--- src/rtl/spi_matrix_loader.sv ---
// SPI-slave matrix loader: oversampled SPI byte receiver feeding a command/element FSM.
// Optional trailing XOR checksum byte per matrix when SPI_LOADER_CHECKSUM_EN is defined.
module spi_matrix_loader #(
  parameter int unsigned DATA_W   = 16,
  parameter int unsigned N        = 4,
  parameter int unsigned NUM_MAT  = 2,
  parameter logic [7:0]  CMD_BASE = 8'h10,
  localparam int unsigned BYTES   = (DATA_W + 7) / 8,
  localparam int unsigned ADDR_W  = $clog2(N * N),
  localparam int unsigned SEL_W   = (NUM_MAT > 1) ? $clog2(NUM_MAT) : 1
) (
  input  logic              clk,
  input  logic              rst,
  input  logic              sclk,
  input  logic              mosi,
  input  logic              cs_n,
  output logic              wr_en,
  output logic [SEL_W-1:0]  wr_sel,
  output logic [ADDR_W-1:0] wr_addr,
  output logic [DATA_W-1:0] wr_data,
  output logic              done,
  output logic              err,
  output logic              busy
);

  localparam int unsigned BIDX_W = (BYTES > 1) ? $clog2(BYTES) : 1;

`ifdef SPI_LOADER_CHECKSUM_EN
  typedef enum logic [1:0] {IDLE, LOAD, CHK} state_t;
`else
  typedef enum logic [1:0] {IDLE, LOAD} state_t;
`endif

  logic [2:0] sclk_sync_q;
  logic [1:0] mosi_sync_q;
  logic [1:0] csn_sync_q;
  logic [7:0] shift_q;
  logic [2:0] bit_cnt_q;
  logic       full_q;
  logic [7:0] byte_q;
  logic       byte_vld_q;
  logic       rise;

  assign rise = sclk_sync_q[1] & ~sclk_sync_q[2];

  // full_q delays the byte by one stage so byte_vld lands three clocks after the sampled edge
  always_ff @(posedge clk) begin
    if (rst) begin
      sclk_sync_q <= '0;
      mosi_sync_q <= '0;
      csn_sync_q  <= '1;
      shift_q     <= '0;
      bit_cnt_q   <= '0;
      full_q      <= 1'b0;
      byte_q      <= '0;
      byte_vld_q  <= 1'b0;
    end else begin
      sclk_sync_q <= {sclk_sync_q[1:0], sclk};
      mosi_sync_q <= {mosi_sync_q[0], mosi};
      csn_sync_q  <= {csn_sync_q[0], cs_n};
      full_q      <= 1'b0;
      if (csn_sync_q[1]) begin
        bit_cnt_q <= '0;
      end else if (rise) begin
        shift_q   <= {shift_q[6:0], mosi_sync_q[1]};
        bit_cnt_q <= bit_cnt_q + 3'd1;
        full_q    <= (bit_cnt_q == 3'd7);
      end
      byte_vld_q <= full_q;
      if (full_q) byte_q <= shift_q;
    end
  end

  state_t              state_q, state_d;
  logic [SEL_W-1:0]    sel_q, sel_d;
  logic [ADDR_W-1:0]   elem_q, elem_d;
  logic [BIDX_W-1:0]   bidx_q, bidx_d;
  logic [8*BYTES-1:0]  acc_q, acc_d, acc_nxt;
  logic                wr_en_q, wr_en_d;
  logic [SEL_W-1:0]    wr_sel_q, wr_sel_d;
  logic [ADDR_W-1:0]   wr_addr_q, wr_addr_d;
  logic [DATA_W-1:0]   wr_data_q, wr_data_d;
  logic                done_q, done_d;
  logic                err_q, err_d;
  logic [7:0]          cmd_off;
  logic                is_cmd;
`ifdef SPI_LOADER_CHECKSUM_EN
  logic [7:0]          xor_q, xor_d;
`endif

  assign cmd_off = byte_q - CMD_BASE;
  assign is_cmd  = (byte_q >= CMD_BASE) && (32'(cmd_off) < NUM_MAT);

  always_comb begin
    state_d   = state_q;
    sel_d     = sel_q;
    elem_d    = elem_q;
    bidx_d    = bidx_q;
    acc_d     = acc_q;
    acc_nxt   = acc_q;
    wr_en_d   = 1'b0;
    wr_sel_d  = wr_sel_q;
    wr_addr_d = wr_addr_q;
    wr_data_d = wr_data_q;
    done_d    = 1'b0;
    err_d     = 1'b0;
`ifdef SPI_LOADER_CHECKSUM_EN
    xor_d     = xor_q;
`endif
    case (state_q)
      IDLE: begin
        if (byte_vld_q) begin
          if (is_cmd) begin
            sel_d   = cmd_off[SEL_W-1:0];
            elem_d  = '0;
            bidx_d  = '0;
            acc_d   = '0;
            state_d = LOAD;
`ifdef SPI_LOADER_CHECKSUM_EN
            xor_d   = '0;
`endif
          end else begin
            err_d = 1'b1;
          end
        end
      end
      LOAD: begin
        if (byte_vld_q) begin
          acc_nxt[8*int'(bidx_q) +: 8] = byte_q;
`ifdef SPI_LOADER_CHECKSUM_EN
          xor_d = xor_q ^ byte_q;
`endif
          if (bidx_q == BIDX_W'(BYTES - 1)) begin
            wr_en_d   = 1'b1;
            wr_sel_d  = sel_q;
            wr_addr_d = elem_q;
            wr_data_d = acc_nxt[DATA_W-1:0];
            acc_d     = '0;
            bidx_d    = '0;
            if (elem_q == ADDR_W'(N * N - 1)) begin
`ifdef SPI_LOADER_CHECKSUM_EN
              state_d = CHK;
`else
              done_d  = 1'b1;
              state_d = IDLE;
`endif
            end else begin
              elem_d = elem_q + ADDR_W'(1);
            end
          end else begin
            acc_d  = acc_nxt;
            bidx_d = bidx_q + BIDX_W'(1);
          end
        end
      end
`ifdef SPI_LOADER_CHECKSUM_EN
      CHK: begin
        if (byte_vld_q) begin
          if (byte_q == xor_q) done_d = 1'b1;
          else                 err_d  = 1'b1;
          state_d = IDLE;
        end
      end
`endif
      default: state_d = IDLE;
    endcase
  end

  always_ff @(posedge clk) begin
    if (rst) begin
      state_q   <= IDLE;
      sel_q     <= '0;
      elem_q    <= '0;
      bidx_q    <= '0;
      acc_q     <= '0;
      wr_en_q   <= 1'b0;
      wr_sel_q  <= '0;
      wr_addr_q <= '0;
      wr_data_q <= '0;
      done_q    <= 1'b0;
      err_q     <= 1'b0;
`ifdef SPI_LOADER_CHECKSUM_EN
      xor_q     <= '0;
`endif
    end else begin
      state_q   <= state_d;
      sel_q     <= sel_d;
      elem_q    <= elem_d;
      bidx_q    <= bidx_d;
      acc_q     <= acc_d;
      wr_en_q   <= wr_en_d;
      wr_sel_q  <= wr_sel_d;
      wr_addr_q <= wr_addr_d;
      wr_data_q <= wr_data_d;
      done_q    <= done_d;
      err_q     <= err_d;
`ifdef SPI_LOADER_CHECKSUM_EN
      xor_q     <= xor_d;
`endif
    end
  end

  assign wr_en   = wr_en_q;
  assign wr_sel  = wr_sel_q;
  assign wr_addr = wr_addr_q;
  assign wr_data = wr_data_q;
  assign done    = done_q;
  assign err     = err_q;
  assign busy    = (state_q != IDLE);

endmodule
--- config.mk ---
export PLATFORM = ihp-sg13g2
export DESIGN_NAME = spi_matrix_loader
export DESIGN_NICKNAME = d
export VERILOG_FILES = /design/src/rtl/spi_matrix_loader.sv
export SDC_FILE = /design/constraint.sdc
export NUM_CORES = 1
export LEC_CHECK = 0
export BUFFER_PORTS_ARGS = -buffer_cell sg13g2_buf_4
export CORE_MARGIN = 22
export CORE_UTILIZATION = 35
export DETAILED_ROUTE_END_ITERATION = 12
export PLACE_DENSITY = 0.64
export SLEW_MARGIN = 20
export SYNTH_ARGS = -nofsm -noshare
export SYNTH_HDL_FRONTEND = slang
export SYNTH_SLANG_ARGS = --single-unit
--- constraint.sdc ---
create_clock -name clk -period 1.4 [get_ports clk]
set_input_delay 0.14 -clock clk [delete_from_list [all_inputs] [get_ports clk]]
set_output_delay 0.14 -clock clk [all_outputs]
set_load 0.01 [all_outputs]
After elaboration in Yosys (flattened, before gate mapping)
Index checks and enable logic that the tools add are counted.
{"block": "word_totals", "inputBits": 5, "elab_cells": 86, "latchBits": 0, "output_inout_bits": 25, "ff_bits": 76, "n_memories": 0, "mem_bits_rw": 0, "rom_bits": 0}
{"block": "op_classes", "multipliers": 0, "magnitude_cmp": 2, "n_mux": 26, "add_sub_neg": 5, "bitwise": 8, "n_reduce_logical": 15, "shifts": 2, "eq_ne": 9, "n_div": 0}
{"cell": "2-to-1 mux 16 bit", "count": 4}
{"cell": "negator 4 -> 33 bit", "count": 1}
{"cell": "variable shift 8 x 33 -> 16 bit (first input constant)", "count": 1}
{"cell": "indexed part select 8 x 33 -> 16 bit", "count": 1}
{"cell": "one-hot mux 16 bit (2 select lines)", "count": 1}
{"cell": "2-to-1 mux 4 bit", "count": 5}
{"cell": "bitwise mux 16 bit", "count": 1}
{"cell": "!= test 2 bit (second input constant)", "count": 6}
{"cell": "2-to-1 mux 2 bit", "count": 5}
{"cell": "OR reduction 3 bit", "count": 3}
{"cell": ">= comparator 8 x 5 -> 1 bit (second input constant)", "count": 1}
{"cell": "less-than comparator 8 x 2 -> 1 bit (second input constant)", "count": 1}
{"cell": "one-hot mux 4 bit (2 select lines)", "count": 1}
{"cell": "subtractor 8 x 5 -> 8 bit (second input constant)", "count": 1}
{"cell": "2-to-1 mux 1 bit", "count": 7}
{"cell": "inverter 1 bit", "count": 7}
{"cell": "AND reduction 3 bit", "count": 2}
{"cell": "AND reduction 6 bit", "count": 1}
{"cell": "AND reduction 5 bit", "count": 1}
{"cell": "adder 4 x 1 -> 4 bit (second input constant)", "count": 1}
{"cell": "equality test 4 bit (second input constant)", "count": 1}
{"cell": "one-hot mux 2 bit (2 select lines)", "count": 1}
{"cell": "AND reduction 4 bit", "count": 1}
{"cell": "nonzero test 2 bit", "count": 2}
{"cell": "11 further kinds", "count": 11}

Longest topological paths before layout
Gate-level depths: netlist of run 1.
{"block": "depth", "ltp_word": 6, "mapped_depth": 5, "mapped_depth_nobuf": 4}

Worst setup path before layout of run 1
Ideal clock, no wire load.
{"block": "synth_timing", "path_kind": "reg2reg", "from": "register state_q[0]", "to": "register sel_q", "arrival_ns": 0.824, "path_stages_with_launch": 5, "period_less_slack_ns": 0.941, "path_buffers": 0, "setup_time_ns": 0.117, "t_required_ns": 1.283, "path_slack_ns": 0.459, "path_cell_list": "dfrbpq_1 nor2b_1 nand4_1 mux2_1 and2_1"}
{"block": "synth_via", "elab_chain_len": 2}
{"element": "from (decl)", "line": "74", "text": "state_t state_q, state_d;"}
{"element": "from (signal assigned)", "line": "186", "text": "state_q <= state_d;"}
{"element": "logical NOT 2 bit", "line": "110", "text": "case (state_q)"}
{"element": "AND reduction 3 bit (no line)"}
{"element": "to (signal assigned)", "line": "187", "text": "sel_q <= sel_d;"}
{"element": "to (decl)", "line": "75", "text": "logic [SEL_W-1:0] sel_q, sel_d;"}
No other way between the ends.
A chain may end at the register's enable or synchronous reset.

==> flow_metrics.tcl, run 1 <==
set metrics [dict create \
    status "finished, violations left" \
    violations "max-fanout violations" \
    final.hold.worst_slack_ns 0.261 \
    chipWidth_um 165 \
    crit_path_end_kind "flip-flop" \
    clockBufferDepth 2 \
    grt_overflow 0 \
    number_of_top_level_pins 30 \
    path_cells "dlygate4sd3_1 -> buf_4 -> buf_1 -> inv_1 -> buf_1 -> nand2_1 -> o21ai_1" \
    cts_hold_buf 4 \
    timing.max_slew.rel_slack_pct 88.0 \
    vdd_ir_drop_max_v 0.00507 \
    worst-r2r-cell-count 4 \
    layout_commonest_cell "nand2_1" \
    nWellTaps 0 \
    synthToLayoutAreaGrowth_pct 28.6 \
    worst-path-buf-inv 5 \
    max_fanout_violation_count 1 \
    grt_start_max_net_pins 17 \
    synth.avg_cell_area_um2 18.0 \
    hold_viol 0 \
    p_leak_nw 502 \
    clock-sinks 67 \
    multi_input_area_mm2 0.00169 \
    grt_antenna_before_repair 0 \
    worst-setup-path-type "in -> reg" \
    number_of_port_buffers 29 \
    worst_skew_pair.late_latency_ns 0.33 \
    count_of_filler_cells_inserted_in_the_layout 835 \
    detailroute.via_count 2067 \
    worst-endpoint-required_ns 1.61 \
    setup-tns-final_ns 0 \
    starting_drc_count_in_detailed_routing 86 \
    endpoint "acc_q[0]" \
    post-cts-setup-buffer-count 0 \
    synthesis.area_mm2 0.00512 \
    leading_cell_types_in_the_layout_fill_and_taps_excluded "86 x nand2_1, 67 x dfrbpq_1, 67 x tiehi" \
    grt_usage_pct 4.33 \
    route.detailed.vias_per_inst 4.93 \
    drive_gt1_share_pct 12.4 \
    insertedDiodeCount 0 \
    final_min_period_over_clock_period_pct 74.2 \
    maxCapViolations 0 \
    total_iterations_of_the_first_detailed_routing_run 4 \
    clk_root_buf "buf_4" \
    drc 0 \
    core-area_mm2 0.0141 \
    clkTransAtPathRegs_ns 0.03 \
    timing.fmax_mhz 962 \
    dp_hpwl_mm 5.96 \
    ys_seq_area_share_pct 64.1 \
    slew_worst_pin_ns 0.302 \
    worst_slack_ns 0.361 \
    post_cts.resized_instances 0 \
    effective_utilization_at_floorplan_pct 36.3 \
    critical_path_depth 7 \
    total_power_mw 4.09 \
    regToRegSetupSlack_ns 0.38 \
    worst_endpoint_data_arrival_time_ns 1.24 \
    design.final.nets 413 \
    synthDistinctLibCells 24 \
    detail_route.wirelength_mm 7.81 \
    area.sequential_mm2 0.00328 \
    worst_r2r_startpoint "state_q[0]" \
    final.min_clock_period_ns 1.04 \
    clock_tree_from_tritoncts "built" \
    unrepaired_setup_endpoints_after_global_routing "no" \
    post_drt_wl_per_cell_um 18.6 \
    hold_class "reg -> reg" \
    report.final.slew_viol_count 0 \
    synth-warning-count 1 \
    die-area_mm2 0.0272 \
    dieHeight_um 165 \
    first_global_vias 2252 \
    place_congestion 0.474 \
    critical-path-slowest-cell "dlygate4sd3_1" \
    cellPowerDensity_mw_per_mm2 621 \
    crit-reg2reg-capture "wr_data[13]" \
    critical_path_peak_fanout 8 \
    crit_path_start "rst" \
    critical-path-max-stage-delay_ns 0.36 \
    clock_tree.htree_level_count 4 \
    hold-path-cell-count 1 \
    setup_viol 0 \
    numCtsBuffers 17 \
    start_kind "input port" \
    worst_path_most_repeated_cell "buf_1" \
    row_count 31 \
    yosys_register_bits 67 \
    number_of_antenna_violating_nets_in_the_routed_design 0 \
    post-place-ws_ns 0.366 \
    clock-skew-final_ns 0.00267 \
    critPathTopFamily "buffers and inverters" \
    synthesis.instances 285 \
    grt_pass1_wl_mm 13.0 \
]
-- state kept, by name, indices dropped and copies added, names as in the netlist, 3 cells and up --
register,count
wr_data,16
acc_q,8
byte_q,8
shift_q,8
elem_q,4
wr_addr,4
bit_cnt_q,3
sclk_sync_q,3
-- synth_stat cells (all sizes together) --
cell type / n / area (µm²)
a21oi: 43 / 396
and2: 4 / 36.3
and3: 4 / 50.8
and4: 1 / 14.5
buf: 15 / 109
dfrbpq: 67 / 3280
inv: 6 / 32.7
mux2: 1 / 18.1
nand2: 86 / 624
nand2b: 10 / 90.7
nand3: 2 / 18.1
nand4: 3 / 32.7
nor2: 8 / 61.7
nor2b: 10 / 98.0
nor3: 6 / 68.9
o21ai: 13 / 118
or2: 2 / 18.1
tiehi: 1 / 7.26
xnor2: 1 / 14.5
xor2: 2 / 29.0
-- per-layer routing --
layer	GRT usage (%)	wire length (µm)	up-vias
Metal5	0	0	-
Metal4	0	21	0
Metal3	6.72	3330	10
Metal1	-	-	1177
Metal2	11.1	4460	880
-- worst min path at each step --
stage                               from              to  slack, ns
after floorplan                     mosi  mosi_sync_q[0]       0.23
after global placement    sclk_sync_q[0]  sclk_sync_q[1]       0.25
after detailed placement  mosi_sync_q[0]  mosi_sync_q[1]       0.25
after CTS                 mosi_sync_q[0]  mosi_sync_q[1]       0.26
after global routing      sclk_sync_q[0]  sclk_sync_q[1]       0.27
final                     mosi_sync_q[0]  mosi_sync_q[1]       0.26
-- cells by family after synthesis --
logic type	count (synthesis)	share of synthesized area, %
compound gates	56	10.0
xor+xnor	3	0.850
buf+inv	21	2.76
simple gates	136	21.8
mux	1	0.354
flops	67	64.1
other cells	1	0.142
-- layout make-up --
cell class | instances | area share (%)
inverters | 6 | 0.496
repair buffers | 53 | 9.59
clock buffers | 17 | 5.95
tie cells | 67 | 7.38
flip-flops and latches | 67 | 49.8
multi-input cells | 196 | 25.7
clock inverters | 13 | 1.07
-- metrics by stage --
| stage | area, µm² | instances | utilization, % |
|---|---|---|---|
| after floorplan | 5600 | 351 | - |
| after global placement | 6060 | 385 | 42.9 |
| after detailed placement | 6060 | 385 | 42.9 |
| after CTS | 6580 | 419 | 46.6 |
| after global routing | 6580 | 419 | 46.6 |
| final | 6580 | 419 | 46.6 |
-- power breakdown --
part	switching (mW)	internal, mW
registers	0.00166	2.59
logic	0.0421	0.0213
clock network	0.541	0.888
Note: power is estimated with default switching activity, not from simulation.
==> inputs of run 2 (changes only) <==
- PLACE_DENSITY: 0.64 -> 0.66
- clock period: 1.4 -> 0.85 ns (I/O delays scaled with it)
==> run 2 against run 1 <==
The run ends with max-fanout violations, negative setup slack unresolved. Final cell count rose by 6.9%. Design area is 5.9% higher. Routed wire length is 5.6% higher. Setup slack worse by 0.36 ns. Critical path depth down 3. Register-to-register slack got worse by 0.38 ns. First-iteration DRC count rose by 29%. Sequential power up 65%. Non-clock buffer count up 29. Hold slack better by 0.0030 ns. Combinational power increased by 83%. Largest cell class unchanged.
==> flow_metrics.tcl, run 2 (same netlist as run 1, synthesis figures left out) <==
set metrics [dict create \
    status "finished, violations left" \
    violations "max-fanout violations, negative setup slack" \
    grt_usage_pct 4.57 \
    dieHeight_um 165 \
    clock-skew-final_ns 0.00770 \
    first_global_vias 2234 \
    vdd_ir_drop_max_v 0.0162 \
    route.detailed.vias_per_inst 4.82 \
    worst-setup-path-type "reg -> reg" \
    hold_class "reg -> reg" \
    clockBufferDepth 2 \
    timing.max_slew.rel_slack_pct 92.1 \
    insertedDiodeCount 0 \
    detailroute.via_count 2160 \
    crit_path_end_kind "flip-flop" \
    layout_commonest_cell "nand2_1" \
    grt_pass1_wl_mm 13.4 \
    row_count 31 \
    drive_gt1_share_pct 18.5 \
    dp.cells 411 \
    unrepaired_setup_endpoints_after_global_routing "yes" \
    p_leak_nw 482 \
    largest_reg_flops 16 \
    total_iterations_of_the_first_detailed_routing_run 4 \
    setup-tns-final_ns -0.00287 \
    final_cell_count_no_fill 448 \
    core-area_mm2 0.0141 \
    design.final.nets 442 \
    final.min_clock_period_ns 0.853 \
    worst_skew_pair.late_latency_ns 0.34 \
    area.sequential_mm2 0.00329 \
    count_of_filler_cells_inserted_in_the_layout 823 \
    setup_viol 1 \
    synthToLayoutAreaGrowth_pct 36.1 \
    final_min_period_over_clock_period_pct 100 \
    number_of_antenna_violating_nets_in_the_routed_design 0 \
    numCtsBuffers 17 \
    leading_cell_types_in_the_layout_fill_and_taps_excluded "82 x nand2_1, 67 x tiehi, 62 x dfrbpq_1" \
    dp_hpwl_mm 6.25 \
    maxCapViolations 0 \
    report.final.slew_viol_count 0 \
    crit_path_start "byte_vld_q" \
    postPlaceCellArea_mm2 0.00636 \
    final_cell_area_mm2 0.00697 \
    dr_wl_metal4_um 25 \
    drc 0 \
    min_from "sclk_sync_q[0]" \
    grt_overflow 0 \
    max_fanout_violation_count 1 \
    clock_tree.htree_level_count 4 \
    chipWidth_um 165 \
    die-area_mm2 0.0272 \
    start_kind "flip-flop" \
    place_congestion 0.487 \
    hold_viol 0 \
    number_of_port_buffers 29 \
    nWellTaps 0 \
    timing.fmax_mhz 1170 \
    post-place-ws_ns -0.0141 \
    post_drt_wl_per_cell_um 18.4 \
    effective_utilization_at_floorplan_pct 36.3 \
    clock_tree_from_tritoncts "built" \
    detail_route.wirelength_mm 8.25 \
    clkTransAtPathRegs_ns 0.03 \
    metal3WireLength_mm 3.52 \
    slew_worst_pin_ns 0.197 \
    clk_root_buf "buf_4" \
    number_of_top_level_pins 30 \
    cellPowerDensity_mw_per_mm2 970 \
    multi_input_area_mm2 0.00173 \
    grt_antenna_before_repair 0 \
    clock-sinks 67 \
    postLayoutCoreUtil_pct 49.4 \
    critical_path_peak_fanout 5 \
    worst-endpoint-required_ns 1.07 \
    worst_endpoint_data_arrival_time_ns 1.08 \
    starting_drc_count_in_detailed_routing 111 \
    wl_metal2_mm 4.70 \
    worst_r2r_startpoint "byte_vld_q" \
    grt_start_max_net_pins 17 \
    worst_slack_ns -0.00287 \
]
==> run 2: worst paths after layout <==
kind                                        to  slack, ns  cells after the start
worst min-delay path            sclk_sync_q[1]       0.26                      1
worst max register to register           sel_q     -0.003                      4
worst max-delay path                     sel_q     -0.003                      4
worst min register to register  sclk_sync_q[1]       0.26                      1
==> run 2: cell type report <==
class                      count  share of cell area (%)
tie                           67                    6.98
sequential                    67                    47.2
inverter                       6                   0.469
clock buffer                  17                    5.62
timing repair buffer          82                    13.9
clock inverter                13                    1.02
multi-input combinational    196                    24.8
==> run 2: critical path, stage by stage, from the launching register on <==
cell and delay (ns):
dfrbpq_2 0.20, nor2b_2 0.11, nand4_1 0.17, mux2_1 0.17
and2_1 0.08
==> run 2: through the flow <==
stage / hold slack (ns) / power (mW)
after detailed placement: 0.243 / 4.41
final: 0.264 / 6.76
after CTS: 0.261 / 6.81
after global placement: 0.240 / 4.41
after floorplan: 0.175 / 4.38
after global routing: 0.242 / 6.98
==> run 2: per-layer routing <==
metal   GRT usage [%]  part of all wire [%]  vias to the layer above
Metal1              -                     -                     1240
Metal4              0                  0.30                        0
Metal5              0                     0                        -
Metal3           7.16                    43                        8
Metal2           11.6                    57                      912
==> run 2: what timing repair did <==
item,4_1_cts,5_1_grt
setup buffers,1,2
hold buffers,4,0
setup endpoints to repair,24,32
hold endpoints to repair,6,0
pin swaps,1,16
gates resized for setup,5,11
==> run 2: power breakdown <==
part           switching, mW  total, mW  internal (mW)
clock network          0.911       2.38           1.46
registers            0.00329       4.27           4.27
logic                 0.0723      0.116         0.0435
total                  0.987       6.76           5.78
